==> src/rtl/sym_err_rate_counter.sv <==
`default_nettype none
// ============================================================================
// sym_err_rate_counter : per-LFSR-window I/Q symbol error counter with lock flag
// Optional SER_BURST_EN adds max_burst output.  Rev 1.0
// ============================================================================
module sym_err_rate_counter #(
    parameter int CNT_WID      = 22,
    parameter int LOCK_THR     = 16,
    parameter int SKIP_WINDOWS = 1
) (
    input  logic               sys_clk,
    input  logic               reset,
    input  logic               sym_clk_en,
    input  logic               cycle,
    input  logic               sym_err_i,
    input  logic               sym_err_q,
    input  logic               resync,
    output logic [CNT_WID-1:0] err_cnt_i,
    output logic [CNT_WID-1:0] err_cnt_q,
    output logic [CNT_WID-1:0] err_cnt_any,
    output logic [CNT_WID-1:0] sym_cnt,
`ifdef SER_BURST_EN
    output logic [CNT_WID-1:0] max_burst,
`endif
    output logic               result_valid,
    output logic               sync_ok,
    output logic [1:0]         state_o
);

    localparam int                 c_SKW       = (SKIP_WINDOWS > 1) ? $clog2(SKIP_WINDOWS + 1) : 1;
    localparam logic [c_SKW-1:0]   c_SKIP_INIT = c_SKW'(SKIP_WINDOWS);
    localparam logic [CNT_WID-1:0] c_MAX       = '1;
    localparam int                 c_CMPW      = CNT_WID + 33;

    typedef enum logic [1:0] {
        ST_WAIT_SYNC = 2'd0,
        ST_SKIP      = 2'd1,
        ST_COUNT     = 2'd2
    } state_t;

    state_t             r_state;
    state_t             w_state_nxt;
    logic [c_SKW-1:0]   r_skip;
    logic [CNT_WID-1:0] r_sym_run, r_i_run, r_q_run, r_any_run;
    logic [CNT_WID-1:0] r_err_cnt_i, r_err_cnt_q, r_err_cnt_any, r_sym_cnt;
    logic               r_valid, r_sync_ok;
    logic               w_qb, w_err_any, w_counting, w_publish, w_lock;

    function automatic logic [CNT_WID-1:0] f_inc(input logic [CNT_WID-1:0] v, input logic en);
        return (en && (v != c_MAX)) ? v + 1'b1 : v;
    endfunction

    assign w_qb       = sym_clk_en & cycle;
    assign w_err_any  = sym_err_i | sym_err_q;
    assign w_counting = (r_state != ST_WAIT_SYNC);
    assign w_publish  = w_qb & (r_state == ST_COUNT) & ~resync;
    // Widened compare so a LOCK_THR beyond the counter range never truncates.
    assign w_lock     = c_CMPW'(r_any_run) <= c_CMPW'(LOCK_THR);

    always_comb begin
        w_state_nxt = r_state;
        if (resync) begin
            w_state_nxt = ST_WAIT_SYNC;
        end else if (w_qb) begin
            case (r_state)
                ST_WAIT_SYNC: w_state_nxt = (SKIP_WINDOWS > 0) ? ST_SKIP : ST_COUNT;
                ST_SKIP:      w_state_nxt = (r_skip <= c_SKW'(1)) ? ST_COUNT : ST_SKIP;
                ST_COUNT:     w_state_nxt = ST_COUNT;
                default:      w_state_nxt = ST_WAIT_SYNC;
            endcase
        end
    end

    always_ff @(posedge sys_clk or posedge reset) begin
        if (reset) begin
            r_state <= ST_WAIT_SYNC;
        end else begin
            r_state <= w_state_nxt;
        end
    end

    // The boundary symbol opens the next window, so a QB reloads rather than clears.
    always_ff @(posedge sys_clk or posedge reset) begin
        if (reset) begin
            r_skip    <= c_SKIP_INIT;
            r_sym_run <= '0;
            r_i_run   <= '0;
            r_q_run   <= '0;
            r_any_run <= '0;
        end else if (resync) begin
            r_skip    <= c_SKIP_INIT;
            r_sym_run <= '0;
            r_i_run   <= '0;
            r_q_run   <= '0;
            r_any_run <= '0;
        end else if (w_qb) begin
            if (r_state == ST_SKIP && r_skip != '0) begin
                r_skip <= r_skip - 1'b1;
            end
            r_sym_run <= CNT_WID'(1);
            r_i_run   <= CNT_WID'(sym_err_i);
            r_q_run   <= CNT_WID'(sym_err_q);
            r_any_run <= CNT_WID'(w_err_any);
        end else if (sym_clk_en && w_counting) begin
            r_sym_run <= f_inc(r_sym_run, 1'b1);
            r_i_run   <= f_inc(r_i_run, sym_err_i);
            r_q_run   <= f_inc(r_q_run, sym_err_q);
            r_any_run <= f_inc(r_any_run, w_err_any);
        end
    end

    always_ff @(posedge sys_clk or posedge reset) begin
        if (reset) begin
            r_valid       <= 1'b0;
            r_sync_ok     <= 1'b0;
            r_err_cnt_i   <= '0;
            r_err_cnt_q   <= '0;
            r_err_cnt_any <= '0;
            r_sym_cnt     <= '0;
        end else begin
            r_valid <= w_publish;
            if (resync) begin
                r_sync_ok <= 1'b0;
            end else if (w_publish) begin
                r_sync_ok     <= w_lock;
                r_err_cnt_i   <= r_i_run;
                r_err_cnt_q   <= r_q_run;
                r_err_cnt_any <= r_any_run;
                r_sym_cnt     <= r_sym_run;
            end
        end
    end

`ifdef SER_BURST_EN
    logic [CNT_WID-1:0] r_cur_burst, r_win_burst, r_max_burst;
    logic [CNT_WID-1:0] w_cur_inc, w_win_max;

    assign w_cur_inc = f_inc(r_cur_burst, 1'b1);
    assign w_win_max = (w_cur_inc > r_win_burst) ? w_cur_inc : r_win_burst;

    always_ff @(posedge sys_clk or posedge reset) begin
        if (reset) begin
            r_cur_burst <= '0;
            r_win_burst <= '0;
            r_max_burst <= '0;
        end else if (resync) begin
            r_cur_burst <= '0;
            r_win_burst <= '0;
        end else if (w_qb) begin
            if (w_publish) begin
                r_max_burst <= r_win_burst;
            end
            r_cur_burst <= CNT_WID'(w_err_any);
            r_win_burst <= CNT_WID'(w_err_any);
        end else if (sym_clk_en && w_counting) begin
            if (w_err_any) begin
                r_cur_burst <= w_cur_inc;
                r_win_burst <= w_win_max;
            end else begin
                r_cur_burst <= '0;
            end
        end
    end

    assign max_burst = r_max_burst;
`endif

    assign err_cnt_i    = r_err_cnt_i;
    assign err_cnt_q    = r_err_cnt_q;
    assign err_cnt_any  = r_err_cnt_any;
    assign sym_cnt      = r_sym_cnt;
    assign result_valid = r_valid;
    assign sync_ok      = r_sync_ok;
    assign state_o      = r_state;

endmodule
`default_nettype wire

==> config.mk <==
export PLATFORM = asap7
export DESIGN_NAME = sym_err_rate_counter
export DESIGN_NICKNAME = d
export VERILOG_FILES = /design/src/rtl/sym_err_rate_counter.sv
export SDC_FILE = /design/constraint.sdc
export NUM_CORES = 1
export LEC_CHECK = 0
export BUFFER_PORTS_ARGS = -buffer_cell BUFx2_ASAP7_75t_R
export CAP_MARGIN = 20
export CORE_ASPECT_RATIO = 1.5
export CORE_MARGIN = 0.75
export CORE_UTILIZATION = 30
export CORNER = TC
export DETAILED_ROUTE_END_ITERATION = 10
export GPL_ROUTABILITY_DRIVEN = 0
export HOLD_SLACK_MARGIN = 8.0
export PLACE_DENSITY_LB_ADDON = 0.3
export SLEW_MARGIN = 30
export SYNTH_ARGS = -nofsm -noshare
export SYNTH_HDL_FRONTEND = slang
export SYNTH_SLANG_ARGS = --single-unit
==> constraint.sdc <==
# times in ps, capacitances in fF
create_clock -name sys_clk -period 708 [get_ports sys_clk]
set_clock_uncertainty 20 [all_clocks]
set_input_delay 141.6 -clock sys_clk [delete_from_list [all_inputs] [get_ports sys_clk]]
set_output_delay 141.6 -clock sys_clk [all_outputs]
set_load 10 [all_outputs]
==> asap7_excerpts/config.mk <==
# Some lines of asap7/config.mk
# A value set with ?= is a default, which the design's own settings replace.
export DONT_USE_CELLS          = *x1p*_ASAP7* *xp*_ASAP7*
export DONT_USE_CELLS          += SDF* ICG*
export PLACE_DENSITY ?= 0.60
export MIN_ROUTING_LAYER       ?= M2
export MIN_CLK_ROUTING_LAYER   ?= M4
export MAX_ROUTING_LAYER       ?= M7
==> asap7_excerpts/tech.lef <==
# Some lines of asap7/lef/asap7_tech_1x_201209.lef
LAYER M1
  TYPE ROUTING ;
  DIRECTION VERTICAL ;
  PITCH 0.036 ;
  WIDTH 0.018 ;
END M1
LAYER M2
  TYPE ROUTING ;
  DIRECTION HORIZONTAL ;
  WIDTH 0.018 ;
  PITCH 0.045 0.036 ;
END M2
LAYER M3
  TYPE ROUTING ;
  DIRECTION VERTICAL ;
  PITCH 0.036 ;
  WIDTH 0.018 ;
END M3
LAYER M4
  TYPE ROUTING ;
  DIRECTION HORIZONTAL ;
  PITCH 0.048 ;
  WIDTH 0.024 ;
END M4
LAYER M5
  TYPE ROUTING ;
  DIRECTION VERTICAL ;
  PITCH 0.048 ;
  WIDTH 0.024 ;
END M5
LAYER M6
  TYPE ROUTING ;
  DIRECTION HORIZONTAL ;
  PITCH 0.064 ;
  WIDTH 0.032 ;
END M6
LAYER M7
  TYPE ROUTING ;
  DIRECTION VERTICAL ;
  PITCH 0.064 ;
  WIDTH 0.032 ;
  TYPE ROUTING ;
  DIRECTION VERTICAL ;
END M7
# Some lines of asap7/lef/asap7sc7p5t_28_R_1x_220121a.lef
SITE asap7sc7p5t
  CLASS CORE ;
  SIZE 0.054 BY 0.270 ;
END asap7sc7p5t
==> asap7_excerpts/setRC.tcl <==
# Some lines of asap7/setRC.tcl
# kohm/um and fF/um, for estimates until the routed wires are extracted.
set_layer_rc -layer M2 -resistance 4.62311E-02 -capacitance 1.84542E-01
set_layer_rc -layer M3 -resistance 3.63251E-02 -capacitance 1.53955E-01
set_layer_rc -layer M4 -resistance 2.03083E-02 -capacitance 1.89434E-01
set_layer_rc -layer M5 -resistance 1.93005E-02 -capacitance 1.71593E-01
set_layer_rc -layer M6 -resistance 1.18619E-02 -capacitance 1.76146E-01
set_layer_rc -layer M7 -resistance 1.25311E-02 -capacitance 1.47030E-01
set_wire_rc -signal -resistance 3.23151E-02 -capacitance 1.73323E-01
set_wire_rc -clock -resistance 5.13971E-02 -capacitance 1.44549E-01
==> asap7_excerpts/cells.lib <==
/* Parts of the Liberty data used for synthesis and timing (excerpt, values as in the source). It
   holds, for a selection of cell families, the type with the most total area after synthesis of the
   first run. It also covers part of the worst setup path after layout of the first run. Some of
   that path's arcs have their delay table, in full. Units and nominal conditions, the same in each
   file, are given once. Other cells, attributes and tables are omitted. */
/* asap7/lib/NLDM/asap7sc7p5t_INVBUF_RVT_TT_nldm_220122.lib.gz */
library (asap7sc7p5t_INVBUF_RVT_TT_nldm_211120) {
  delay_model : table_lookup;
  capacitive_load_unit (1,ff);
  leakage_power_unit : "1pW";
  time_unit : "1ps";
  voltage_unit : "1V";
  nom_temperature : 25;
  nom_voltage : 0.7;
  operating_conditions (PVT_0P7V_25C) {
    process : 1;
    temperature : 25;
    voltage : 0.7;
  }
  cell (INVx1_ASAP7_75t_R) {
    area : 0.04374;
    leakage_power () {
      value : 51.1588;
    }
    pin (Y) {
      direction : output;
      function : "!A";
    }
    pin (A) {
      direction : input;
      capacitance : 0.619928;
    }
  }
}
/* asap7/lib/NLDM/asap7sc7p5t_OA_RVT_TT_nldm_211120.lib.gz */
library (asap7sc7p5t_OA_RVT_TT_nldm_211120) {
  cell (OA21x2_ASAP7_75t_R) {
    area : 0.10206;
    leakage_power () {
      value : 177.822;
    }
    pin (Y) {
      direction : output;
      function : "(A1 * B) + (A2 * B)";
    }
    pin (A1) {
      direction : input;
      capacitance : 0.554684;
    }
    pin (A2) {
      direction : input;
      capacitance : 0.584891;
    }
    pin (B) {
      direction : input;
      capacitance : 0.572654;
    }
  }
}
/* asap7/lib/NLDM/asap7sc7p5t_SEQ_RVT_TT_nldm_220123.lib */
library (asap7sc7p5t_SEQ_RVT_TT_nldm_220123) {
  cell (DFFASRHQNx1_ASAP7_75t_R) {
    area : 0.37908;
    leakage_power () {
      value : 288.555;
    }
    pin (QN) {
      direction : output;
      function : "IQN";
    }
    pin (CLK) {
      direction : input;
      capacitance : 0.462899;
    }
    pin (D) {
      direction : input;
      capacitance : 0.561679;
    }
    pin (RESETN) {
      direction : input;
      capacitance : 0.73979;
    }
    pin (SETN) {
      direction : input;
      capacitance : 1.07945;
    }
    ff (IQN,IQNN) {
      clear : "!SETN";
      clocked_on : "CLK";
      next_state : "!D";
      preset : "!RESETN";
    }
  }
}
/* asap7/lib/NLDM/asap7sc7p5t_SIMPLE_RVT_TT_nldm_211120.lib.gz */
library (asap7sc7p5t_SIMPLE_RVT_TT_nldm_211120) {
  lu_table_template (delay_template_7x7_x1) {
    variable_1 : input_net_transition;
    variable_2 : total_output_net_capacitance;
  }
  cell (AND3x2_ASAP7_75t_R) {
    area : 0.10206;
    pin (Y) {
      direction : output;
      function : "(A * B * C)";
      timing () {
        related_pin : "B";
        timing_sense : positive_unate;
        timing_type : combinational;
        cell_rise (delay_template_7x7_x1) {
          index_1 ("5, 10, 20, 40, 80, 160, 320");
          index_2 ("1.44, 2.88, 5.76, 11.52, 23.04, 46.08, 92.16");
          values ( \
            "27.904, 32.1262, 39.1463, 51.4735, 74.7174, 120.482, 211.726", \
            "29.0595, 33.2905, 40.3121, 52.6386, 75.8912, 121.662, 212.906", \
            "31.3807, 35.5937, 42.6091, 54.9426, 78.1903, 123.965, 215.21", \
            "35.785, 40.0174, 47.0362, 59.3252, 82.5819, 128.347, 219.592", \
            "42.7308, 47.1305, 54.3106, 66.9038, 90.23, 136.007, 227.258", \
            "52.5649, 57.1398, 64.5052, 77.1534, 100.608, 146.65, 237.858", \
            "66.2112, 71.3897, 79.162, 92.08, 115.594, 161.449, 252.999" \
          );
        }
      }
    }
    pin (A) {
      direction : input;
      capacitance : 0.590458;
    }
    pin (B) {
      direction : input;
      capacitance : 0.550805;
    }
    pin (C) {
      direction : input;
      capacitance : 0.584114;
    }
  }
  cell (NAND2x1_ASAP7_75t_R) {
    area : 0.08748;
    leakage_power () {
      value : 91.2355;
    }
    pin (Y) {
      direction : output;
      function : "(!A) + (!B)";
    }
    pin (A) {
      direction : input;
      capacitance : 0.990183;
    }
    pin (B) {
      direction : input;
      capacitance : 0.990331;
    }
  }
  cell (OR3x1_ASAP7_75t_R) {
    area : 0.08748;
    leakage_power () {
      value : 98.7865;
    }
    pin (Y) {
      direction : output;
      function : "(A) + (B) + (C)";
    }
    pin (A) {
      direction : input;
      capacitance : 0.591509;
    }
    pin (B) {
      direction : input;
      capacitance : 0.553062;
    }
    pin (C) {
      direction : input;
      capacitance : 0.553348;
    }
  }
  cell (OR4x1_ASAP7_75t_R) {
    area : 0.10206;
    pin (Y) {
      direction : output;
      function : "(A) + (B) + (C) + (D)";
      timing () {
        related_pin : "A";
        timing_sense : positive_unate;
        timing_type : combinational;
        cell_fall (delay_template_7x7_x1) {
          index_1 ("5, 10, 20, 40, 80, 160, 320");
          index_2 ("0.72, 1.44, 2.88, 5.76, 11.52, 23.04, 46.08");
          values ( \
            "31.7586, 35.8419, 42.4204, 53.4668, 73.1916, 110.874, 185.607", \
            "32.5444, 36.6141, 43.2247, 54.2586, 73.9771, 111.687, 186.401", \
            "34.8746, 38.9533, 45.5377, 56.5837, 76.3293, 114.017, 188.751", \
            "40.6072, 44.657, 51.1899, 62.2446, 81.9758, 119.677, 194.4", \
            "49.3428, 53.5045, 60.4767, 71.8602, 91.7959, 129.553, 204.302", \
            "62.3564, 66.7744, 73.6248, 84.9738, 105.066, 143.264, 217.928", \
            "81.5583, 86.2878, 93.4991, 105.023, 125.225, 163.369, 238.772" \
          );
        }
      }
    }
    pin (A) {
      direction : input;
      capacitance : 0.596175;
    }
    pin (B) {
      direction : input;
      capacitance : 0.551855;
    }
    pin (C) {
      direction : input;
      capacitance : 0.547777;
    }
    pin (D) {
      direction : input;
      capacitance : 0.567232;
    }
  }
}
## Word level (Yosys, flattened, before mapping)

Cells that the tools add are included.

| cells by class | value |
|---|---|
| add/sub/neg operators | 4 |
| magnitude comparators | 1 |
| eq/ne operators | 6 |
| muxes and demuxes | 21 |
| bitwise operators | 5 |
| reductions and logical operators | 19 |

Operators with widths:

| cell | count |
|---|---|
| $mux W22 | 16 |
| $add A22 B1 Y22 const B | 4 |
| $ne A22 B22 Y1 const B | 4 |
| $le A22 B5 Y1 const B | 1 |
| $reduce_bool A3 Y1 | 5 |
| $reduce_and A2 Y1 | 5 |
| $reduce_bool A2 Y1 | 3 |
| $logic_and A1 B1 Y1 | 4 |
| $mux W2 | 2 |
| $pmux W2 S2 | 1 |
| $and A1 B1 Y1 | 3 |
| $eq A2 B1 Y1 const B | 1 |
| $eq A2 B2 Y1 const B | 1 |
| $logic_not A2 Y1 | 1 |
| $mux W1 | 2 |
| $reduce_or A2 Y1 | 1 |
| $not A1 Y1 | 1 |
| $or A1 B1 Y1 | 1 |

| storage, ports and cells | value |
|---|---|
| register bits after elaboration | 180 |
| bits of input ports | 7 |
| output and inout port bits | 92 |
| word-level logic and storage cells | 67 |

## Longest topological paths before layout

Gate-level depths: netlist of the first run.

| depth | value |
|---|---|
| depth after elaboration | 6 |
| depth in mapped cells | 7 |
| mapped depth without buffers | 5 |

## Worst setup path after synthesis of the first run

Ideal clock, no wire load.

| timing path | value |
|---|---|
| kind | input -> register |
| from | input port sym_clk_en |
| to | register r_i_run[21] |
| library setup time | 28.6 ps |
| arrival | 324.2 ps |
| data required time | 659.4 ps |
| setup slack | 335.2 ps |
| stages on the path | 5 |
| buffers on the path | 0 |
| cell sequence | INVx1 > OR5x1 > OR5x1 > OR5x1 > AOI21x1 |

| on the way | value |
|---|---|
| word-level cells in the longest chain between the ends | 3 |
| elaborated cells between the ends (all ways) | 7 |
| classes of those cells | mux (2); bitwise (1); reduce/logical (4) |

Ends and longest elaborated chain:

| item | RTL line | text |
|---|---|---|
| from (decl) | 13 | `input logic sym_clk_en,` |
| $and A1 B1 Y1 or $logic_and A1 B1 Y1 (tied branches) | 53, 104 |  |
| $reduce_bool A3 Y1 (no source line) or $mux W22 (tied branches) | -- |  |
| $reduce_and A2 Y1 (no source line) or $mux W22 (tied branches) | -- |  |
| to (signal assigned) | 101 | `r_i_run <= CNT_WID'(sym_err_i);` |
| to (signal assigned) | 106 | `r_i_run <= f_inc(r_i_run, sym_err_i);` |
| to (decl) | 44 | `logic [CNT_WID-1:0] r_sym_run, r_i_run, r_q_run, r_any_run;` |

Parallel ways exist; a longest one is shown, timed or not.
A chain may end at the register's enable or synchronous reset.

## Worst setup path after layout of the first run

| timing path | value |
|---|---|
| from | register r_i_run[6] |
| to | register r_i_run[20] |

| on the way | value |
|---|---|
| word-level cells in the longest chain between the ends | 5 |
| elaborated cells between the ends (all ways) | 9 |
| classes of those cells | add/sub (1); eq/ne (1); mux (4); reduce/logical (3) |

Ends and longest elaborated chain:

| item | RTL line | text |
|---|---|---|
| $add A22 B1 Y22 | 50 | `return (en && (v != c_MAX)) ? v + 1'b1 : v;` |
| $mux W22 | 50 |  |
| $mux W22 | 104 | `end else if (sym_clk_en && w_counting) begin` |
| $mux W22 | 96 | `end else if (w_qb) begin` |
| $mux W22 | 90 | `end else if (resync) begin` |

Parallel ways exist; a longest one is shown, timed or not. The select of a mux whose other input is x is not followed.

## Use of the excerpt's cells after synthesis of the first run

Instances and area:

| cell | count | area of all instances (µm²) |
|---|---|---|
| DFFASRHQNx1 | 180 | 68.234 |
| OA21x2 | 106 | 10.818 |
| NAND2x1 | 100 | 8.748 |
| INVx1 | 131 | 5.730 |
| OR3x1 | 37 | 3.237 |
| OR4x1 | 23 | 2.347 |
| AND3x2 | 2 | 0.204 |
| other types (29) | 307 | 32.892 |
| all cells | 886 | 132.211 |

## Cell delays on the worst setup path of the routed design of the first run

Loads are pin plus wire capacitance. Wire resistance can move a delay away from a plain table lookup.

| launch | value |
|---|---|
| kind | register -> register |
| clock arrival at the launching flip-flop | 79.1 ps |

Arcs:

| cell | timing arc | edge in and out | wire delay to the input (ps) | input slew (ps) | output load (fF) | cell delay (ps) |
|---|---|---|---|---|---|---|
| DFFASRHQNx1 | CLK to QN | rise to fall | 0.0 | 13.4 | 5.15 | 80.3 |
| OR4x1 | A to Y | fall to fall | 0.5 | 55.2 | 2.59 | 53.3 |
| OR4x1 | D to Y | fall to fall | 0.2 | 28.2 | 7.07 | 66.3 |
| NOR3x1 | A to Y | fall to rise | 1.6 | 59.8 | 20.16 | 99.4 |
| OR5x1 | D to Y | rise to rise | 1.9 | 194.4 | 1.61 | 57.2 |
| AND3x2 | B to Y | rise to rise | 0.1 | 21.7 | 0.64 | 29.4 |

| at the end point | value |
|---|---|
| arrival | 469.3 ps |
| data required time | 745.5 ps |
| setup slack | 276.2 ps |

==> results.sh, run 1 <==
export IMPL_fin_util_pct=36.30
export IMPL_viasPerCell=6.307
export IMPL_cts_tree="done"
export IMPL_power_mw=0.8150
export IMPL_grt_pass1_vias=7915
export IMPL_synth_seq_cells=180
export IMPL_synth_seq_area_share_pct=51.61
export IMPL_io_buffers=98
export IMPL_netlist_instances=886
export IMPL_cp_required_ps=745
export IMPL_fillers=2173
export IMPL_ios=99
export IMPL_grt_total_usage_pct=6.359
export IMPL_yosys_area_share_simple_pct=21.65
export IMPL_critical_path_cell_chain="OR4x1, OR4x1, NOR3x1, OR5x1, AND3x2"
export IMPL_worstPathArrival_ps=469
export IMPL_period_share_pct=60.99
export IMPL_syn_area_um2=132.2
export IMPL_nNetsFinal=1154
export IMPL_yosys_area_top_type="DFFASRHQNx1"
export IMPL_diodes=0
export IMPL_vias=8514
export IMPL_outcome="finished clean"
export IMPL_min_period_ps=431.8
export IMPL_start_kind="register"
export IMPL_cts_root_buf="BUFx8"
export IMPL_clkSinkCount=180
export IMPL_hp_class="register to register"
export IMPL_grt_max_degree=114
export IMPL_cellLeakagePower_nw=113.7
export IMPL_setup_viol=0
export IMPL_rows=95
export IMPL_postCtsSetupBuffers=0
export IMPL_dp_hpwl_um=1791
export IMPL_htreeDepth=4
export IMPL_rsz0062_at_grt="false"
export IMPL_wl_um=2568
export IMPL_die_h_um=27.21
export IMPL_drive_gt1_share_pct=28.88
export IMPL_worst_path_buf_inv=0
export IMPL_netlist_area_leader_share_pct=51.61
export IMPL_ys_top_cells_by_area="DFFASRHQNx1 (52%), OA21x2 (8.2%), NAND2x1 (6.6%)"
export IMPL_crit_slowest_cell="NOR3x1"
export IMPL_ant_nets=0
export IMPL_wl_per_cell_um=1.902
export IMPL_clockBufferDepth=2
export IMPL_synth_compound_area_share_pct=17.99
export IMPL_ir_drop_v=0.002086
export IMPL_synthAdderAreaFrac_pct=0
export IMPL_cts_resized=0
export IMPL_hold_violations=0
export IMPL_grt_overflow_total=0
export IMPL_multiInputGateArea_um2=54.84
export IMPL_clockPowerShare_pct=40.4
export IMPL_p_comb_share_pct=28.9
export IMPL_p_sw_mw=0.3144
export IMPL_die_width_um=18.64
export IMPL_clk_insertion_delay_late_ps=85
export IMPL_grt_pass1_wl_um=4077
export IMPL_yosysWarnings=1
export IMPL_dr_first_iter_drc_count=239
export IMPL_critPathCaptureType="register"
export IMPL_finalSetupTns_ps=0
export IMPL_dr_pass1_iters=4
export IMPL_drc=0
export IMPL_synth_comb_area_leader="simple AND/OR/NAND/NOR gates"
export IMPL_powerDensity_mw_per_mm2=5113
export IMPL_clkTransAtPathRegs_ps=14
export IMPL_coreArea_um2=439.1
export IMPL_cp_max_fo=23
export IMPL_dieArea_um2=507.2
export IMPL_cts_buffers=17
export IMPL_swShare_pct=38.57
export IMPL_timing_critical_path_mode_cell="OR4x1"
export IMPL_slew_headroom_pct=39.07
export IMPL_tightest_slew_ps=195.0
export IMPL_maxSlewViolCount=0
export IMPL_syn_area_per_cell_um2=0.1492
export IMPL_regArea_um2=68.23
export IMPL_cap_violations=0
export IMPL_crit_type="register to register"
export IMPL_synth_xor_area_share_pct=1.831
export IMPL_max_freq_mhz=2316
export IMPL_hold_buffers=0
export IMPL_start_util_pct=30.11
export IMPL_area_growth_pct=20.57
export IMPL_p_int_mw=0.5005
export IMPL_path_delay_family="simple AND/OR/NAND/NOR gates"
export IMPL_yosys_cell_types_count=36
export IMPL_pwr_share_seq_pct=30.7
export IMPL_cpPeakStageDelay_ps=99
## power by group through the flow
stage	registers (mW)	clock network, mW	logic (mW)
after global placement	0.255	0	0.235
final	0.250	0.329	0.236
after CTS	0.251	0.335	0.238
after global routing	0.252	0.344	0.246
after floorplan	0.254	0	0.190
after detailed placement	0.255	0	0.237
## cell usage after synthesis, drive strengths merged
cell type and instances:
AO221 2, OA211 22, DFFASRHQN 180, AND3 37, OR2 20, AOI21 16, NAND2 100, AND4 7
BUF 44, NOR2 22, AO21 22, NOR3 11, AND2 21, OR3 37, OR4 26, XOR2 7
OR5 15, AOI221 1, AO31 4, NAND3 2, XNOR2 8, OA21 106, OAI21 28, AOI211 9
TIEHI 1, AO32 1, INV 131, AND5 5, OA31 1
## cell usage in the layout, fill, tap and decap left out, drive strengths merged, types with 8 or more instances in the layout
cell type / synthesis / final
OA21: 106 / 106
OR3: 37 / 37
OAI21: 28 / 28
TIEHI: 1 / 180
NAND2: 100 / 100
DFFASRHQN: 180 / 180
XNOR2: 8 / 8
OR4: 26 / 26
AND3: 37 / 37
AO21: 22 / 22
NOR3: 11 / 11
AOI21: 16 / 16
AOI211: 9 / 9
BUF: 44 / 129
OR5: 15 / 15
AND2: 21 / 21
OA211: 22 / 22
NOR2: 22 / 22
OR2: 20 / 20
INV: 131 / 138
## worst reg2reg max path: cells and delay by family (launching register included)
| family | cells | stage delay [ps] |
|---|---|---|
| DFF | 1 | 80 |
| and+or+nand+nor | 5 | 310 |
## final cells by class
type / count / share of cell area [%]
flip-flops and latches: 180 / 42.81
repair buffers: 107 / 5.762
well taps: 190 / 3.476
inverters: 131 / 3.650
clock inverters: 10 / 1.034
tie cells: 180 / 4.939
clock buffers: 22 / 3.933
multi-input cells: 530 / 34.40
## registers in the layout (all words and copies together), names as in the netlist
register and flops:
err_cnt_any 22, r_sym_run 22, err_cnt_i 22, r_q_run 22, r_any_run 22, sym_cnt 22
sync_ok 1, result_valid 1, r_i_run 22, err_cnt_q 22, state_o 2
## path summary, 6_finish.rpt
| check | startpoint | end | slack, ps | cells after the start |
|---|---|---|---|---|
| setup reg to reg | r_i_run[6]$_DFFE_PP0P_ | r_i_run[20]$_DFFE_PP0P_ | 276 | 5 |
| setup / recovery | r_i_run[6]$_DFFE_PP0P_ | r_i_run[20]$_DFFE_PP0P_ | 276 | 5 |
| hold reg to reg | r_i_run[21]$_DFFE_PP0P_ | r_i_run[21]$_DFFE_PP0P_ | 44 | 1 |
| max in group asynchronous | reset | err_cnt_q[8]$_DFFE_PP0P_ | 449 | 5 |
| hold / removal | r_i_run[21]$_DFFE_PP0P_ | r_i_run[21]$_DFFE_PP0P_ | 44 | 1 |
| min in group asynchronous | reset | err_cnt_any[1]$_DFFE_PP0P_ | 50 | 2 |
## stage by stage
stage / cell area, um^2 / worst slack [ps] / hold slack (ps) / instances
floorplan: 140.0 / 54.86 / 41.17 / 1065
CTS: 158.5 / 276.0 / 45.15 / 1348
global placement: 150.0 / 223.4 / 44.88 / 1313
global route: 159.4 / 262.7 / 47.01 / 1350
detailed placement: 150.6 / 228.8 / 45.51 / 1316
finish: 159.4 / 276.2 / 44.26 / 1350
## cells by family (layout without fill, tap and decap cells)
logic type,Yosys count,count (layout)
buf+inv,175,270
other cells,1,180
flops,180,180
compound gates,212,212
simple gates,303,303
xor+xnor,15,15
## metal layers
metal | share of wire, % | GRT usage (%) | wire length (um) | vias to the layer above
M7 | 0 | 0 | 0 | -
M6 | 0 | 0 | 0 | 0
M5 | 2.5 | 1.810 | 65 | 0
M4 | 6.5 | 2.160 | 166 | 67
M3 | 52 | 13.37 | 1331 | 298
M2 | 39 | 13.72 | 1005 | 4847
M1 | - | - | - | 3302
Note: power is estimated with default switching activity, not from simulation.
==> run 2: changes to the inputs <==
Clock period 708 ps to 380 ps, I/O delays scaled along.
==> run 2 against run 1 <==
- utilization is 1.0 points higher
- cell count is 5.0% higher
- global-route usage is 0.32 points higher
- count of clock-buffer cells in the layout is 1 lower
- critical path depth is 1 higher
- register-to-register slack worse by 260 ps
- worst setup slack worse by 260 ps
- routed wire length is 4.1% higher
- critical path type unchanged
- largest power group unchanged
==> results.sh, run 2 (same netlist as run 1, synthesis figures left out) <==
export IMPL_outcome="finished clean"
export IMPL_cts_tree="done"
export IMPL_crit_start="r_i_run[9]$_DFFE_PP0P_"
export IMPL_drive_gt1_share_pct=32.74
export IMPL_io_buffers=98
export IMPL_cp_required_ps=418
export IMPL_postCtsSetupBuffers=0
export IMPL_clkTransAtPathRegs_ps=14
export IMPL_clkSinkCount=180
export IMPL_die_h_um=27.21
export IMPL_worstPathArrival_ps=397
export IMPL_timing_hold_ws_ps=9.444
export IMPL_wl_per_cell_um=1.885
export IMPL_post_place_ws_ps=20.35
export IMPL_viasPerCell=6.258
export IMPL_regToRegStartpoint="r_i_run[9]$_DFFE_PP0P_"
export IMPL_grt_pass1_wl_um=4280
export IMPL_critPathCaptureType="register"
export IMPL_rows=95
export IMPL_die_width_um=18.64
export IMPL_cellLeakagePower_nw=126.5
export IMPL_grt_overflow_total=0
export IMPL_fin_area_um2=163.9
export IMPL_cts_resized=0
export IMPL_diodes=0
export IMPL_grt_max_degree=48
export IMPL_coreArea_um2=439.1
export IMPL_cp_max_fo=18
export IMPL_crit_end="r_i_run[2]$_DFFE_PP0P_"
export IMPL_rrSetupSlack_ps=21
export IMPL_dr_pass1_iters=4
export IMPL_clockBufferDepth=2
export IMPL_period_share_pct=94.44
export IMPL_crit_type="register to register"
export IMPL_drc=0
export IMPL_area_growth_pct=23.97
export IMPL_hp_class="input port to async pin"
export IMPL_nNetsFinal=1223
export IMPL_dp_hpwl_um=1988
export IMPL_vias=8874
export IMPL_start_util_pct=30.11
export IMPL_ir_drop_v=0.003861
export IMPL_ios=99
export IMPL_reg2reg_to="r_i_run[2]$_DFFE_PP0P_"
export IMPL_hold_violations=0
export IMPL_dr_first_iter_drc_count=195
export IMPL_grt_pass1_vias=8340
export IMPL_max_freq_mhz=2787
export IMPL_clk_insertion_delay_late_ps=87
export IMPL_cts_buffers=17
export IMPL_setup_slack_ps=21.15
export IMPL_power_mw=1.494
export IMPL_setup_viol=0
export IMPL_hold_buffers=1
export IMPL_dieArea_um2=507.2
export IMPL_grt_total_usage_pct=6.675
export IMPL_r2r_cells=6
export IMPL_wl_um=2673
export IMPL_powerDensity_mw_per_mm2=9116
export IMPL_ant_nets=0
export IMPL_fin_cells=1418
export IMPL_htreeDepth=4
export IMPL_cts_root_buf="BUFx8"
export IMPL_cap_violations=0
export IMPL_finalSetupTns_ps=0
export IMPL_tightest_slew_ps=113.5
export IMPL_maxSlewViolCount=0
export IMPL_rsz0062_at_grt="false"
export IMPL_placed_area_um2=156.9
export IMPL_dp_cells=1386
export IMPL_slew_headroom_pct=64.53
export IMPL_min_period_ps=358.9
export IMPL_start_kind="register"
export IMPL_fin_util_pct=37.33
export IMPL_layout_common_cells="DFFASRHQNx1 (180), TIEHIx1 (180), INVx1 (129), OA21x2 (106), NAND2x1 (100)"
## run 2: area by class of cell
cell class	instances	area (um^2)
tap	190	5.540
fill	2211	275.2
timing repair buffer	176	14.65
clock buffer	21	6.094
clock inverter	10	0.8602
multi-input combinational	530	54.82
sequential	180	68.23
tie	180	7.873
inverter	131	5.832
## run 2: report_power, final
group | leakage [nW] | switching (mW) | internal, mW
registers | 27.1 | 0.0163 | 0.448
logic | 88.8 | 0.321 | 0.120
clock network | 10.6 | 0.237 | 0.352
total | 126 | 0.574 | 0.920
## run 2: worst max-delay path, stage by stage (launching register included)
cell	delay (ps)
DFFASRHQNx1	61
OR4x1	51
OR4x1	66
NOR3x1	40
BUFx6f	36
OR3x1	29
AND3x1	28
## run 2: worst min-delay path by stage
stage / startpoint / to / slack [ps] / cells past startpoint
6_report: reset / err_cnt_any[5]$_DFFE_PP0P_ / 9 / 3
5_1_grt: reset / err_cnt_any[5]$_DFFE_PP0P_ / 9 / 3
4_1_cts: reset / err_cnt_any[11]$_DFFE_PP0P_ / 12 / 3
3_5_place_dp: r_i_run[21]$_DFFE_PP0P_ / r_i_run[21]$_DFFE_PP0P_ / 45 / 1
3_3_place_gp: r_sym_run[3]$_DFFE_PP0P_ / r_sym_run[3]$_DFFE_PP0P_ / 45 / 1
2_1_floorplan: r_sym_run[21]$_DFFE_PP0P_ / r_sym_run[21]$_DFFE_PP0P_ / 41 / 1
## run 2: routing by layer
metal  share of wire (%)  routed length (um)  vias up  GRT usage, %
M1                     -                   -     3439             -
M2                    38                1014     5054         14.38
M3                    53                1419      319         14.15
M4                   6.5                 174       62         2.145
M5                   2.4                  64        0         1.882
M6                     0                   0        0             0
M7                     0                   0        -             0
